--- config.mk ---
export PLATFORM = asap7
export DESIGN_NAME = seq_detector_prog
export DESIGN_NICKNAME = d
export VERILOG_FILES = /design/src/rtl/seq_det_pkg.sv /design/src/rtl/seq_det_cmp.sv /design/src/rtl/seq_detector_prog.sv
export SDC_FILE = /design/constraint.sdc
export NUM_CORES = 1
export LEC_CHECK = 0
export ABC_AREA = 1
export BUFFER_PORTS_ARGS = -buffer_cell BUFx2_ASAP7_75t_R
export CAP_MARGIN = 15
export CORE_AREA = 1.5 1.5 10.4 10.6
export CORNER = TC
export CTS_BUF_LIST = BUFx2_ASAP7_75t_R
export DETAILED_ROUTE_END_ITERATION = 7
export DIE_AREA = 0 0 11.9 12.1
export GPL_ROUTABILITY_DRIVEN = 1
export PLACE_DENSITY_LB_ADDON = 0.3
export SETUP_SLACK_MARGIN = 2.0
export SYNTH_ARGS = -nofsm -noshare
export SYNTH_HDL_FRONTEND = slang
export SYNTH_HIERARCHICAL = 1
export SYNTH_MINIMUM_KEEP_SIZE = 0
export SYNTH_SLANG_ARGS = --single-unit
--- constraint.sdc ---
# times in ps, capacitances in fF
create_clock -name clock -period 330 [get_ports clock]
set_input_delay 66 -clock clock [delete_from_list [all_inputs] [get_ports clock]]
set_output_delay 66 -clock clock [all_outputs]
set_load 10 [all_outputs]
--- src/rtl/seq_det_pkg.sv ---
// Shared types, constants and helpers for the programmable sequence detector.
package seq_det_pkg;

  typedef enum logic {
    IDLE = 1'b0,
    RUN  = 1'b1
  } seq_state_e;

  localparam int unsigned SEQ_MIN_LEN         = 2;
  localparam int unsigned SEQ_DEFAULT_MAX_LEN = 8;

  // A pattern length is usable only when it lies in SEQ_MIN_LEN..max.
  function automatic logic len_legal(input int unsigned len, input int unsigned max);
    return (len >= SEQ_MIN_LEN) && (len <= max);
  endfunction

endpackage

--- src/rtl/seq_det_cmp.sv ---
// Masked compare of the post-shift history against the loaded pattern;
// only the low `len` bits take part, higher pattern bits are don't-care.
module seq_det_cmp
  import seq_det_pkg::*;
#(
  parameter int unsigned MAX_LEN = SEQ_DEFAULT_MAX_LEN,
  parameter int unsigned LEN_W   = $clog2(MAX_LEN + 1)
) (
  input  logic [MAX_LEN-1:0] hist_next,
  input  logic [MAX_LEN-1:0] pat,
  input  logic [LEN_W-1:0]   len,
  output logic               match
);

  logic [MAX_LEN-1:0] mask;

  // NOTE: every bit of a combinational output is given a value before any
  // conditional logic, so no path can leave it unassigned and infer a latch.
  always_comb begin
    mask = '0;
    for (int unsigned i = 0; i < MAX_LEN; i++) begin
      mask[i] = (LEN_W'(i) < len);
    end
  end

  assign match = (((hist_next ^ pat) & mask) == '0);

endmodule

--- src/rtl/seq_detector_prog.sv ---
// Runtime-programmable serial sequence detector with overlap control.
// Define SEQ_DET_MATCH_COUNT_EN to build the saturating match counter.
module seq_detector_prog
  import seq_det_pkg::*;
#(
  parameter int unsigned MAX_LEN = SEQ_DEFAULT_MAX_LEN,
  parameter int unsigned LEN_W   = $clog2(MAX_LEN + 1),
  parameter int unsigned CNT_W   = 16
) (
  input  logic               clock,
  input  logic               reset,
  input  logic               seq_in,
  input  logic               seq_valid,
  input  logic               load,
  input  logic [MAX_LEN-1:0] pat_in,
  input  logic [LEN_W-1:0]   len_in,
  input  logic               overlap,
  output logic               seq_out,
  output logic               armed,
  output logic [CNT_W-1:0]   match_count
);

  localparam logic [LEN_W-1:0] FILL_MAX = LEN_W'(MAX_LEN);

  seq_state_e         state_q, state_d;
  logic [MAX_LEN-1:0] pat_q, pat_d;
  logic [LEN_W-1:0]   len_q, len_d;
  logic [MAX_LEN-1:0] hist_q, hist_d;
  logic [LEN_W-1:0]   fill_q, fill_d;
  logic               seq_out_q, seq_out_d;

  logic [MAX_LEN-1:0] hist_next;
  logic [LEN_W-1:0]   fill_next;
  logic               cmp_hit;

  // Oldest bit falls off the top; fill stops counting once the window is full.
  assign hist_next = (hist_q << 1) | MAX_LEN'(seq_in);
  assign fill_next = (fill_q == FILL_MAX) ? fill_q : fill_q + LEN_W'(1);

  seq_det_cmp #(
    .MAX_LEN (MAX_LEN),
    .LEN_W   (LEN_W)
  ) u_cmp (
    .hist_next (hist_next),
    .pat       (pat_q),
    .len       (len_q),
    .match     (cmp_hit)
  );

  always_comb begin
    state_d   = state_q;
    pat_d     = pat_q;
    len_d     = len_q;
    hist_d    = hist_q;
    fill_d    = fill_q;
    seq_out_d = 1'b0;

    // A load restarts the search and swallows any bit or match on the same edge.
    if (load) begin
      pat_d   = pat_in;
      len_d   = len_in;
      hist_d  = '0;
      fill_d  = '0;
      state_d = len_legal(32'(len_in), MAX_LEN) ? RUN : IDLE;
    end else if ((state_q == RUN) && seq_valid) begin
      hist_d = hist_next;
      fill_d = fill_next;
      if ((fill_next >= len_q) && cmp_hit) begin
        seq_out_d = 1'b1;
        if (!overlap) begin
          fill_d = '0;
        end
      end
    end
  end

  // NOTE: state registers use non-blocking assignments so every flop samples
  // the pre-edge values, independent of statement order.
  always_ff @(posedge clock) begin
    if (reset) begin
      state_q   <= IDLE;
      pat_q     <= '0;
      len_q     <= '0;
      hist_q    <= '0;
      fill_q    <= '0;
      seq_out_q <= 1'b0;
    end else begin
      state_q   <= state_d;
      pat_q     <= pat_d;
      len_q     <= len_d;
      hist_q    <= hist_d;
      fill_q    <= fill_d;
      seq_out_q <= seq_out_d;
    end
  end

  assign seq_out = seq_out_q;
  assign armed   = (state_q == RUN);

`ifdef SEQ_DET_MATCH_COUNT_EN
  logic [CNT_W-1:0] cnt_q, cnt_d;

  always_comb begin
    cnt_d = cnt_q;
    if (load) begin
      cnt_d = '0;
    end else if (seq_out_d && (cnt_q != {CNT_W{1'b1}})) begin
      cnt_d = cnt_q + CNT_W'(1);
    end
  end

  always_ff @(posedge clock) begin
    if (reset) begin
      cnt_q <= '0;
    end else begin
      cnt_q <= cnt_d;
    end
  end

  assign match_count = cnt_q;
`else
  assign match_count = '0;
`endif

endmodule

# Yosys cells after proc, flatten, opt, wreduce, memory -nomap -nowiden
# Index checks and enable logic that the tools add are counted.
dict set report classes {
  addsub 1
  n_lt_le_gt_ge 11
  eq_ne 1
  mux 5
  bitwise_logic 4
  reduce_logical 6
}
# operator n
set ops {}
lappend ops {{$lt 3x4->1 const A} 4}
lappend ops {{$mux 4} 3}
lappend ops {{$and 8x8->8} 1}
lappend ops {{$logic_not 8->1} 1}
lappend ops {{$lt 1x4->1 const A} 2}
lappend ops {{$lt 2x4->1 const A} 2}
lappend ops {{$or 8x1->8} 1}
lappend ops {{$xor 8x8->8} 1}
lappend ops {{$add 4x1->4 const B} 1}
lappend ops {{$eq 4x4->1 const B} 1}
lappend ops {{$ge 4x2->1 const B} 1}
lappend ops {{$ge 4x4->1} 1}
lappend ops {{$le 4x4->1 const B} 1}
lappend ops {{$logic_and 1x1->1} 3}
lappend ops {{$reduce_or 3->1} 1}
lappend ops {{$mux 1} 2}
lappend ops {{$reduce_or 2->1} 1}
lappend ops {{$not 1->1} 1}
dict set report totals {
  register_bits 25
  input_bits 18
  output_inout_bits 18
  wordCells 34
}

# Longest topological paths before layout
# Gate-level depths: netlist of the first run.
dict set report logic_depth {
  word_depth 6
  ltp_mapped 12
  ltp_nobuf 12
}

# Modules after synthesis
# The synthesis of the first run kept the hierarchy.
# mod n_inst cells_per_inst area_per_inst_um2 seq_area_each_um2
set by_module_without_submodules {}
lappend by_module_without_submodules {seq_detector_prog 1 148 18.590 7.290}
lappend by_module_without_submodules {seq_det_cmp 1 31 3.718 0.000}

# Worst setup path after synthesis of the first run
# OpenSTA, ideal clock, no wires.
dict set report synth_path {
  path_type {register to register}
  startpoint {register len_q[3]}
  endpoint {register fill_q[1]}
  setup_time_ps 21.4
  t_arrival_ps 251.7
  required_time_ps 308.6
  setup_slack_ps 56.9
  stages_incl_launch_ff 13
  path_buffers 1
  period_less_slack_ps 273.1
  path_cell_list {DFFHQNx1 > INVx1 > BUFx6f > NOR3x1 > NOR2x1 > NOR2x1 > NAND2x1 > AOI21x1 > OAI21x1 > NOR2x1 > NAND2x2 > OAI21x1 > AOI21x1}
}
dict set report synth_between {
  elab_chain_cells 5
  word_cells_on_any_way 13
  cone_classes {order compare (9); mux (1); bitwise (1); reduce/logical (2)}
}
# item line
set synth_lines {}
lappend synth_lines {{start, declared} seq_detector_prog.sv:27} ;# logic [LEN_W-1:0] len_q, len_d;
lappend synth_lines {{start signal, assigned} seq_detector_prog.sv:90} ;# len_q <= len_d;
lappend synth_lines {{$lt 1x4->1 (tied with other cells)} seq_det_cmp.sv:22} ;# mask[i] = (LEN_W'(i) < len);
lappend synth_lines {{$and 8x8->8 *} seq_det_cmp.sv:26} ;# assign match = (((hist_next ^ pat) & mask) == '0);
lappend synth_lines {{$logic_not 8->1 *} seq_det_cmp.sv:26}
lappend synth_lines {{via cmp_hit} seq_detector_prog.sv:34} ;# logic cmp_hit;
lappend synth_lines {{$logic_and 1x1->1 *} seq_detector_prog.sv:68} ;# if ((fill_next >= len_q) && cmp_hit) begin
lappend synth_lines {{$mux 4 *} seq_detector_prog.sv:68}
lappend synth_lines {{end signal, assigned} seq_detector_prog.sv:92} ;# fill_q <= fill_d;
lappend synth_lines {{end, declared} seq_detector_prog.sv:29} ;# logic [LEN_W-1:0] fill_q, fill_d;
# The timed path passes the listed nets; every way through them passes the cells marked *.
# A chain may end at the register's enable or synchronous reset.

# Worst setup path in the final report of the first run
dict set report layout_path {
  startpoint {register len_q[2]}
  endpoint {register fill_q[0]}
}
# Same word-level chain as after synthesis.

==> flow_summary.ini, run 1 <==
[detailed_routing]
ant_nets = 0
drt-m2-wl_microns = 180
wl_m3_microns = 149
wl_per_cell_microns = 1.41
drt_iter0_markers = 6
drt-total-wl_microns = 372
via_per_inst = 5.06
drcViolationCount = 0
num_vias = 1330
m4_wirelength_microns = 21
detail_route.first_pass.iterations = 2

[worst_setup_path]
crit_required_ps = 369
critPathMaxFanout = 5
worst-setup-path-type = register to register
end_kind = register
critPathArrivalTime_ps = 322
startpoint_type = register

[die]
io_pins = 36
die_h_microns = 12.1
die_w_microns = 11.9
start_util_pct = 28.3
die_area_sq_um = 144
rows = 33
coreArea_sq_um = 78.9

[timing]
slew_viol_final = 0
finClkSkew_ps = 4.45
finalSetupTns_ps = 0
max_freq_mhz = 3540
grt_setup_unrepaired = false
tightest_slew_ps = 96.7
setup_viol = 0
hold_viol_final = 0
finalCritPeriodShare_pct = 85.6
fin_crit_ps = 283
relSlewSlack_pct = 69.8

[clock_tree]
cts-root-buf = BUFx2
cts_hold_buf = 0
insertion_delay_ps = 50
cts.sinks = 25
h-tree-depth = 1
post-cts-setup-buffers = 0
clk_pin_slew_ps = 43
cts_tree = built
cts_resized = 0
cts_buffers = 3
cts_buffer_depth = 2

[logic_synthesis]
syn_area_per_cell_sq_um = 0.125
ys_top_cells_by_area = DFFHQNx1 33%, AO22x1 7.1%, OA21x2 6.4%
synth_cells = 179
synthFlopType = DFFHQNx1
yosys.area.top_type_share_pct = 32.7
yosys_warnings = 33
netlist_area_sq_um = 22.3
async_flop_share_pct = 0
seq_area_frac_synth_pct = 32.7
synth_cell_types = 30
synth_top_cell_by_area = DFFHQNx1
ys_ff_latch = 25

[job]
max_cap_violations = 0

[final_layout]
n_antenna_cell = 0
fin_nets = 216
area_growth_pct = 12.0
fin_cells = 263
layout-drive-gt1-share_pct = 29.9
final_common_cell = INVx1
layout_common_cells = 28 x INVx1, 25 x DFFHQNx1, 23 x BUFx2

[place]
hpwlAfterDp_microns = 309
port_buffers = 19
placed_cells = 259
gp_congestion = 0.511

[status]
status = finished, final reports clean

[pwr]
power_density_mw_per_mm2 = 7250
p_leak_nw = 19.1
ir_worst_vdd_mv = 1.53

[global_routing]
grt_pass1_vias = 1308
grt_max_degree = 14
gr-total-overflow = 0
grt_pass1_wl_microns = 622
groute.usage.overall_pct = 3.34

[min_path]
hp-class = input pin to register
==> area by class of cell <==
type | instances | area [sq um]
Inverter | 31 | 1.41
Timing Repair Buffer | 21 | 1.56
Fill cell | 379 | 53.9
Clock buffer | 4 | 0.292
Sequential cell | 25 | 7.29
Tap cell | 66 | 1.92
Tie cell | 16 | 0.700
Multi-Input combinational cell | 100 | 11.8
==> worst paths after layout <==
path | startpoint | endpoint | slack, ps | depth (start not counted)
worst max-delay path | len_q[2]$_SDFFE_PP0P_ | fill_q[0]$_SDFFE_PP0P_ | 47 | 12
worst min-delay path | pat_in[2] | pat_q[2]$_SDFFE_PP0P_ | 28 | 2
worst max register to register | len_q[2]$_SDFFE_PP0P_ | fill_q[0]$_SDFFE_PP0P_ | 47 | 12
worst min register to register | pat_q[5]$_SDFFE_PP0P_ | pat_q[5]$_SDFFE_PP0P_ | 66 | 2
==> per-layer routing <==
layer  vias up  part of all wire, %  global-route usage (%)
M4          19                  5.6                   0.991
M3          47                   40                    5.36
M5           0                  5.6                    1.75
M7           -                    0                       0
M1         573                    -                       -
M2         691                   48                    8.44
M6           0                    0                       0
==> flip-flops by register name, summed over array words and instances (netlist names) <==
signal	flops
armed	1
fill_q	4
hist_q	7
len_q	4
pat_q	8
seq_out	1
==> worst max-delay path, stage by stage, from the launching register on <==
cell and delay [ps]:
DFFHQNx1 64, INVx1 36, INVx3 21, NOR3x1 16, NOR2x1 16, NOR2x1 12, NAND2x1 16, AOI21x1 12
OAI21x1 10, NOR2x1 19, NAND2x2 21, OAI21x1 13, AOI21x1 13
==> report_power, final <==
part           switching, W  leakage, nW  internal (W)
clock             0.0000267        0.273     0.0000124
combinational     0.0000328         13.3     0.0000150
sequential       0.00000145         5.56     0.0000927
==> stage by stage <==
stage	util (%)	hold slack [ps]	power, W	cell area, sq um	worst slack [ps]
after CTS	31.7	26.3	0.000183	25.0	43.1
after detailed placement	31.3	67.9	0.000146	24.7	47.0
after global placement	31.3	67.8	0.000146	24.7	48.1
after floorplan	-	66.1	0.000143	23.0	56.9
after global routing	31.7	23.9	0.000188	25.0	31.3
final	31.7	27.8	0.000181	25.0	47.4
==> cell families after synthesis <==
group | count (synthesis) | synth area share, %
simple gates | 39 | 19.0
flops | 25 | 32.7
xor+xnor | 11 | 8.10
other cells | 1 | 0.196
compound gates | 50 | 25.8
buf+inv | 53 | 14.2
==> cells in the mapped netlist, drive strengths merged (4+ instances only) <==
library cell   n
AO21           4
AO22          12
AOI21          8
BUF           22
DFFHQN        25
INV           31
NAND2         10
NOR2          17
OA21          14
OAI21          9
XNOR2          5
XOR2           6
Power figures use the tool's default switching activity.
==> run 2: changes to the inputs <==
--- a/config.mk
+++ b/config.mk
@@ -6,16 +6,17 @@
 export NUM_CORES = 1
 export LEC_CHECK = 0
 export ABC_AREA = 1
-export BUFFER_PORTS_ARGS = -buffer_cell BUFx2_ASAP7_75t_R
+export BUFFER_PORTS_ARGS = -buffer_cell BUFx3_ASAP7_75t_R
 export CAP_MARGIN = 15
-export CORE_AREA = 1.5 1.5 10.4 10.6
+export CORE_AREA = 1.5 1.5 8 8.2
 export CORNER = TC
 export CTS_BUF_LIST = BUFx2_ASAP7_75t_R
 export DETAILED_ROUTE_END_ITERATION = 7
-export DIE_AREA = 0 0 11.9 12.1
+export DIE_AREA = 0 0 9.5 9.7
 export GPL_ROUTABILITY_DRIVEN = 1
 export PLACE_DENSITY_LB_ADDON = 0.3
 export SETUP_SLACK_MARGIN = 2.0
+export SKIP_CTS_REPAIR_TIMING = 1
 export SYNTH_ARGS = -nofsm -noshare
 export SYNTH_HDL_FRONTEND = slang
 export SYNTH_HIERARCHICAL = 1
==> run 2 against run 1 <==
Hold slack got worse by 1.7 ps. Register-to-register slack worse by 6 ps. Core utilization up 27 points. Clock skew is 0.67 ps higher. Combinational power is 3% higher. Non-clock buffer count is 1 lower. Cell count decreased by 7.2%. Clock-buffer cell count is 1 lower. Largest power group unchanged.
==> flow_summary.ini, run 2 (same netlist as run 1, synthesis figures left out) <==
[worst_setup_path]
startpoint_type = register
critPathMaxFanout = 5
critPathArrivalTime_ps = 324
rr_worst_depth = 12
r2r-end = fill_q[2]$_SDFFE_PP0P_
max_stage_delay_ps = 65
endpoint = fill_q[2]$_SDFFE_PP0P_
end_kind = register
crit_family = simple AND/OR/NAND/NOR gates
crit_buf_inv = 2
worstPathCellList = INVx1 -> INVx3 -> NOR3x1 -> NOR2x1 -> NOR2x1 -> NAND2x1 -> AOI21x1 -> OAI21x1 -> NOR2x1 -> NAND2x2 -> OAI21x1 -> AOI21x1
rrSetupSlack_ps = 41
r2r_start = len_q[2]$_SDFFE_PP0P_
cpMostUsedCell = NOR2x1
crit_slowest_cell = DFFHQNx1
crit_required_ps = 365
worst-setup-path-type = register to register
cp.depth = 12
crit_path_start = len_q[2]$_SDFFE_PP0P_

[detailed_routing]
ant_nets = 0
wl_m3_microns = 198
detail_route.first_pass.iterations = 2
drt-total-wl_microns = 378
drt-m2-wl_microns = 131
via_per_inst = 5.70
m4_wirelength_microns = 23
num_vias = 1392
drcViolationCount = 0
drt_iter0_markers = 31
wl_per_cell_microns = 1.55

[final_layout]
area_growth_pct = 10.4
layout_common_cells = 28 x INVx1, 25 x DFFHQNx1, 20 x BUFx3
reg_top3 = pat_q (8), hist_q (7)
top_register = pat_q
fillers = 241
final_common_cell = INVx1
n_antenna_cell = 0
largest_reg_flops = 8
fin_cells = 244
final_cell_area_sq_um = 24.6
layout-drive-gt1-share_pct = 29.6
fin_nets = 215

[job]
max_cap_violations = 0

[timing]
grt_setup_unrepaired = false
finalCritPeriodShare_pct = 87.6
setup_viol = 0
slew_viol_final = 0
relSlewSlack_pct = 59.1
fin_crit_ps = 289
worst_slack_ps = 40.9
tightest_slew_ps = 131
finClkSkew_ps = 5.12
max_freq_mhz = 3460
hold_viol_final = 0
finalSetupTns_ps = 0

[place]
port_buffers = 19
gp_congestion = 0.525
hpwlAfterDp_microns = 312
placed_area_sq_um = 24.3
placed_cells = 240
place_ws_ps = 49.3

[die]
rows = 24
die_h_microns = 9.70
io_pins = 36
coreArea_sq_um = 42.0
die_area_sq_um = 92.2
die_w_microns = 9.50
start_util_pct = 53.1

[status]
status = finished, final reports clean

[clock_tree]
h-tree-depth = 1
cts_buffers = 3
cts_tree = built
clk_pin_slew_ps = 44
cts-root-buf = BUFx2
cts_buffer_depth = 2
insertion_delay_ps = 51
cts.sinks = 25

[global_routing]
m2_usage_pct = 10.2
groute.usage.overall_pct = 5.22
grt_pass1_vias = 1419
gr-total-overflow = 0
grt_max_degree = 23
grtUsagem4_pct = 1.70
gr-max-usage-layer = M3
m3_usage_pct = 10.8
grt_pass1_wl_microns = 621

[pwr]
p_leak_nw = 19.7
ir_worst_vdd_mv = 1.68
p_total_w = 0.000181
power_density_mw_per_mm2 = 7350

[min_path]
hp-class = input pin to register
run 2: worst register-to-register path: cells and delay by family (launching register included):
| family | cells | stage delay (ps) |
|---|---|---|
| buffers and inverters | 2 | 58 |
| flip-flops | 1 | 65 |
| AND/OR/NAND/NOR | 6 | 101 |
| AO/OA/AOI/OAI | 4 | 50 |
run 2: power breakdown:
| part | internal (W) | total (W) | switching [W] |
|---|---|---|---|
| clock network | 0.0000103 | 0.0000376 | 0.0000273 |
| registers | 0.0000927 | 0.0000942 | 0.00000149 |
| logic | 0.0000162 | 0.0000492 | 0.0000331 |
| total | 0.000119 | 0.000181 | 0.0000619 |
run 2: through the flow:
step                      utilization, %  hold slack, ps
after floorplan                        -            66.1
after global placement              58.0            68.4
after detailed placement            58.0            68.4
after CTS                           58.6            25.0
after global routing                58.6            23.0
final                               58.6            26.1
run 2: how the worst min path moves through the flow:
stage,start,endpoint,slack [ps],cells after the start
2_1_floorplan,pat_q[1]$_SDFFE_PP0P_,pat_q[1]$_SDFFE_PP0P_,66,2
3_3_place_gp,pat_q[3]$_SDFFE_PP0P_,pat_q[3]$_SDFFE_PP0P_,68,2
3_5_place_dp,pat_q[3]$_SDFFE_PP0P_,pat_q[3]$_SDFFE_PP0P_,68,2
4_1_cts,pat_in[7],pat_q[7]$_SDFFE_PP0P_,25,2
5_1_grt,pat_in[2],pat_q[2]$_SDFFE_PP0P_,23,2
6_report,pat_in[6],pat_q[6]$_SDFFE_PP0P_,26,2
run 2: layout make-up:
type                            instances  area [sq um]  area share [%]
Multi-Input combinational cell        100          11.8            47.9
Sequential cell                        25          7.29            29.6
Timing Repair Buffer                   20          1.75            7.10
Inverter                               31          1.41            5.74
Tap cell                               48          1.40            5.68
Tie cell                               16         0.700            2.84
Clock buffer                            3         0.219           0.888
Clock inverter                          1        0.0583           0.237
run 2: layer usage:
metal | share of wire (%) | vias up
M7 | 0 | -
M6 | 0 | 0
M5 | 6.3 | 0
M4 | 6.1 | 27
M3 | 52 | 65
M2 | 35 | 729
M1 | - | 571
==> run 3: changes to the inputs <==
--- a/config.mk
+++ b/config.mk
@@ -5,7 +5,6 @@
 export SDC_FILE = /design/constraint.sdc
 export NUM_CORES = 1
 export LEC_CHECK = 0
-export ABC_AREA = 1
 export BUFFER_PORTS_ARGS = -buffer_cell BUFx3_ASAP7_75t_R
 export CAP_MARGIN = 15
 export CORE_AREA = 1.5 1.5 8 8.2
==> run 3 against run 2 <==
Critical path depth decreased by 4. Non-clock buffer count increased by 3. Combinational power grew 11%. Cell count is 2.9% higher. Clock skew increased by 0.63 ps. Via count rose by 8.5%. Critical path type unchanged. Power grew 5.1%.
==> flow_summary.ini, run 3 <==
[die]
die_w_microns = 9.50
coreArea_sq_um = 42.0
die_area_sq_um = 92.2
die_h_microns = 9.70
rows = 24
start_util_pct = 52.3
io_pins = 36

[place]
gp_congestion = 0.518
port_buffers = 19
place_ws_ps = 20.7
hpwlAfterDp_microns = 322

[clock_tree]
cts.sinks = 25
h-tree-depth = 1
insertion_delay_ps = 51
cts_buffers = 3
cts_buffer_depth = 2
clk_pin_slew_ps = 44
cts-root-buf = BUFx2
cts_tree = built

[min_path]
hp-class = input pin to register

[final_layout]
layout-drive-gt1-share_pct = 34.5
final_common_cell = INVx1
fin_nets = 222
largest_reg_flops = 8
layout_common_cells = 30 x INVx1, 25 x DFFHQNx1, 23 x BUFx3
reg_top3 = pat_q (8), hist_q (7)
top_register = pat_q
n_antenna_cell = 0
area_growth_pct = 12.2

[logic_synthesis]
synth_cells = 183
synth_common_cells = 30 x INVx1, 25 x DFFHQNx1, 21 x BUFx2, 20 x OA211x2, 17 x AO21x1
ys_top_cells_by_area = DFFHQNx1 33%, OA211x2 11%, BUFx2 7.0%
seq_area_frac_synth_pct = 33.2
synth.most_common_cell = INVx1
synth_top_cell_by_area = DFFHQNx1
async_flop_share_pct = 0
yosys.area.top_type_share_pct = 33.2
synth_cell_types = 28
synthFlopType = DFFHQNx1
yosys_warnings = 33
netlist_area_sq_um = 22.0
ys_ff_latch = 25
syn_area_per_cell_sq_um = 0.120

[detailed_routing]
drt_iter0_markers = 59
drt-total-wl_microns = 395
drcViolationCount = 0
wl_per_cell_microns = 1.57
detail_route.first_pass.iterations = 3
num_vias = 1510
via_per_inst = 6.02
ant_nets = 0

[timing]
setup_viol = 0
hold_viol_final = 0
max_freq_mhz = 3190
worst_slack_ps = 16.7
finClkSkew_ps = 5.75
slew_viol_final = 0
relSlewSlack_pct = 43.4
fin_hold_ws_ps = 20.6
fin_crit_ps = 313
tightest_slew_ps = 181
grt_setup_unrepaired = false
finalSetupTns_ps = 0
finalCritPeriodShare_pct = 94.9

[worst_setup_path]
critPathMaxFanout = 6
startpoint_type = register
rrSetupSlack_ps = 17
end_kind = register
worst-setup-path-type = register to register
crit_required_ps = 372
critPathArrivalTime_ps = 355

[status]
status = finished, final reports clean

[global_routing]
gr-total-overflow = 0
grt_pass1_wl_microns = 635
grt_pass1_vias = 1411
grt_max_degree = 24
groute.usage.overall_pct = 5.21

[pwr]
p_leak_nw = 20.0
ir_worst_vdd_mv = 2.16
power_density_mw_per_mm2 = 7720

[job]
max_cap_violations = 0
-- run 3: final timing paths --
path                              start            endpoint  cells past startpoint
setup / recovery  len_q[3]$_SDFFE_PP0P_  seq_out$_SDFF_PP0_                      8
hold / removal                    reset  armed$_SDFFE_PP0P_                      2
hold reg to reg      armed$_SDFFE_PP0P_  armed$_SDFFE_PP0P_                      1
setup reg to reg  len_q[3]$_SDFFE_PP0P_  seq_out$_SDFF_PP0_                      8
-- run 3: critical path, cell delays in order, from the launching register on --
cell      delay [ps]
DFFHQNx1          69
INVx1             31
BUFx3             30
OR3x1             29
AO222x2           43
AOI221x1          15
OA21x2            25
AND3x1            30
AND4x1            32
-- run 3: layout make-up --
class / instances / area [sq um]
inverter: 30 / 1.31
timing repair buffer: 23 / 2.01
tie: 16 / 0.700
fill: 241 / 17.4
tap: 48 / 1.40
clock buffer: 4 / 0.292
sequential: 25 / 7.29
multi-input combinational: 105 / 11.6
-- run 3: power breakdown --
part	internal, W	total (W)	switching [W]
sequential	0.0000930	0.0000958	0.00000274
combinational	0.0000229	0.0000547	0.0000318
clock	0.0000124	0.0000398	0.0000274
total	0.000128	0.000190	0.0000620
-- run 3: metal layers --
layer  wire [microns]  GRT usage (%)  part of all wire (%)
M2                153           11.0                    39
M3                200           10.8                    51
M4                 29           2.06                   7.3
M5                 12           1.24                   3.0
M6                  0              0                     0
M7                  0              0                     0
-- run 3: logic make-up after synthesis --
logic type / synth area share [%]
AND/OR/NAND/NOR: 17.6
other: 0.199
XOR/XNOR: 6.64
AO/OA/AOI/OAI: 28.8
buffers and inverters: 13.6
flip-flops: 33.2
-- run 3: stage by stage --
| stage | util (%) | power, W | std cells | cell area [sq um] |
|---|---|---|---|---|
| after floorplan | - | 0.000148 | 198 | 22.6 |
| after global placement | 58.0 | 0.000153 | 247 | 24.3 |
| after detailed placement | 58.0 | 0.000154 | 247 | 24.3 |
| after CTS | 58.7 | 0.000190 | 251 | 24.6 |
| after global routing | 58.7 | 0.000195 | 251 | 24.6 |
| final | 58.7 | 0.000190 | 251 | 24.6 |
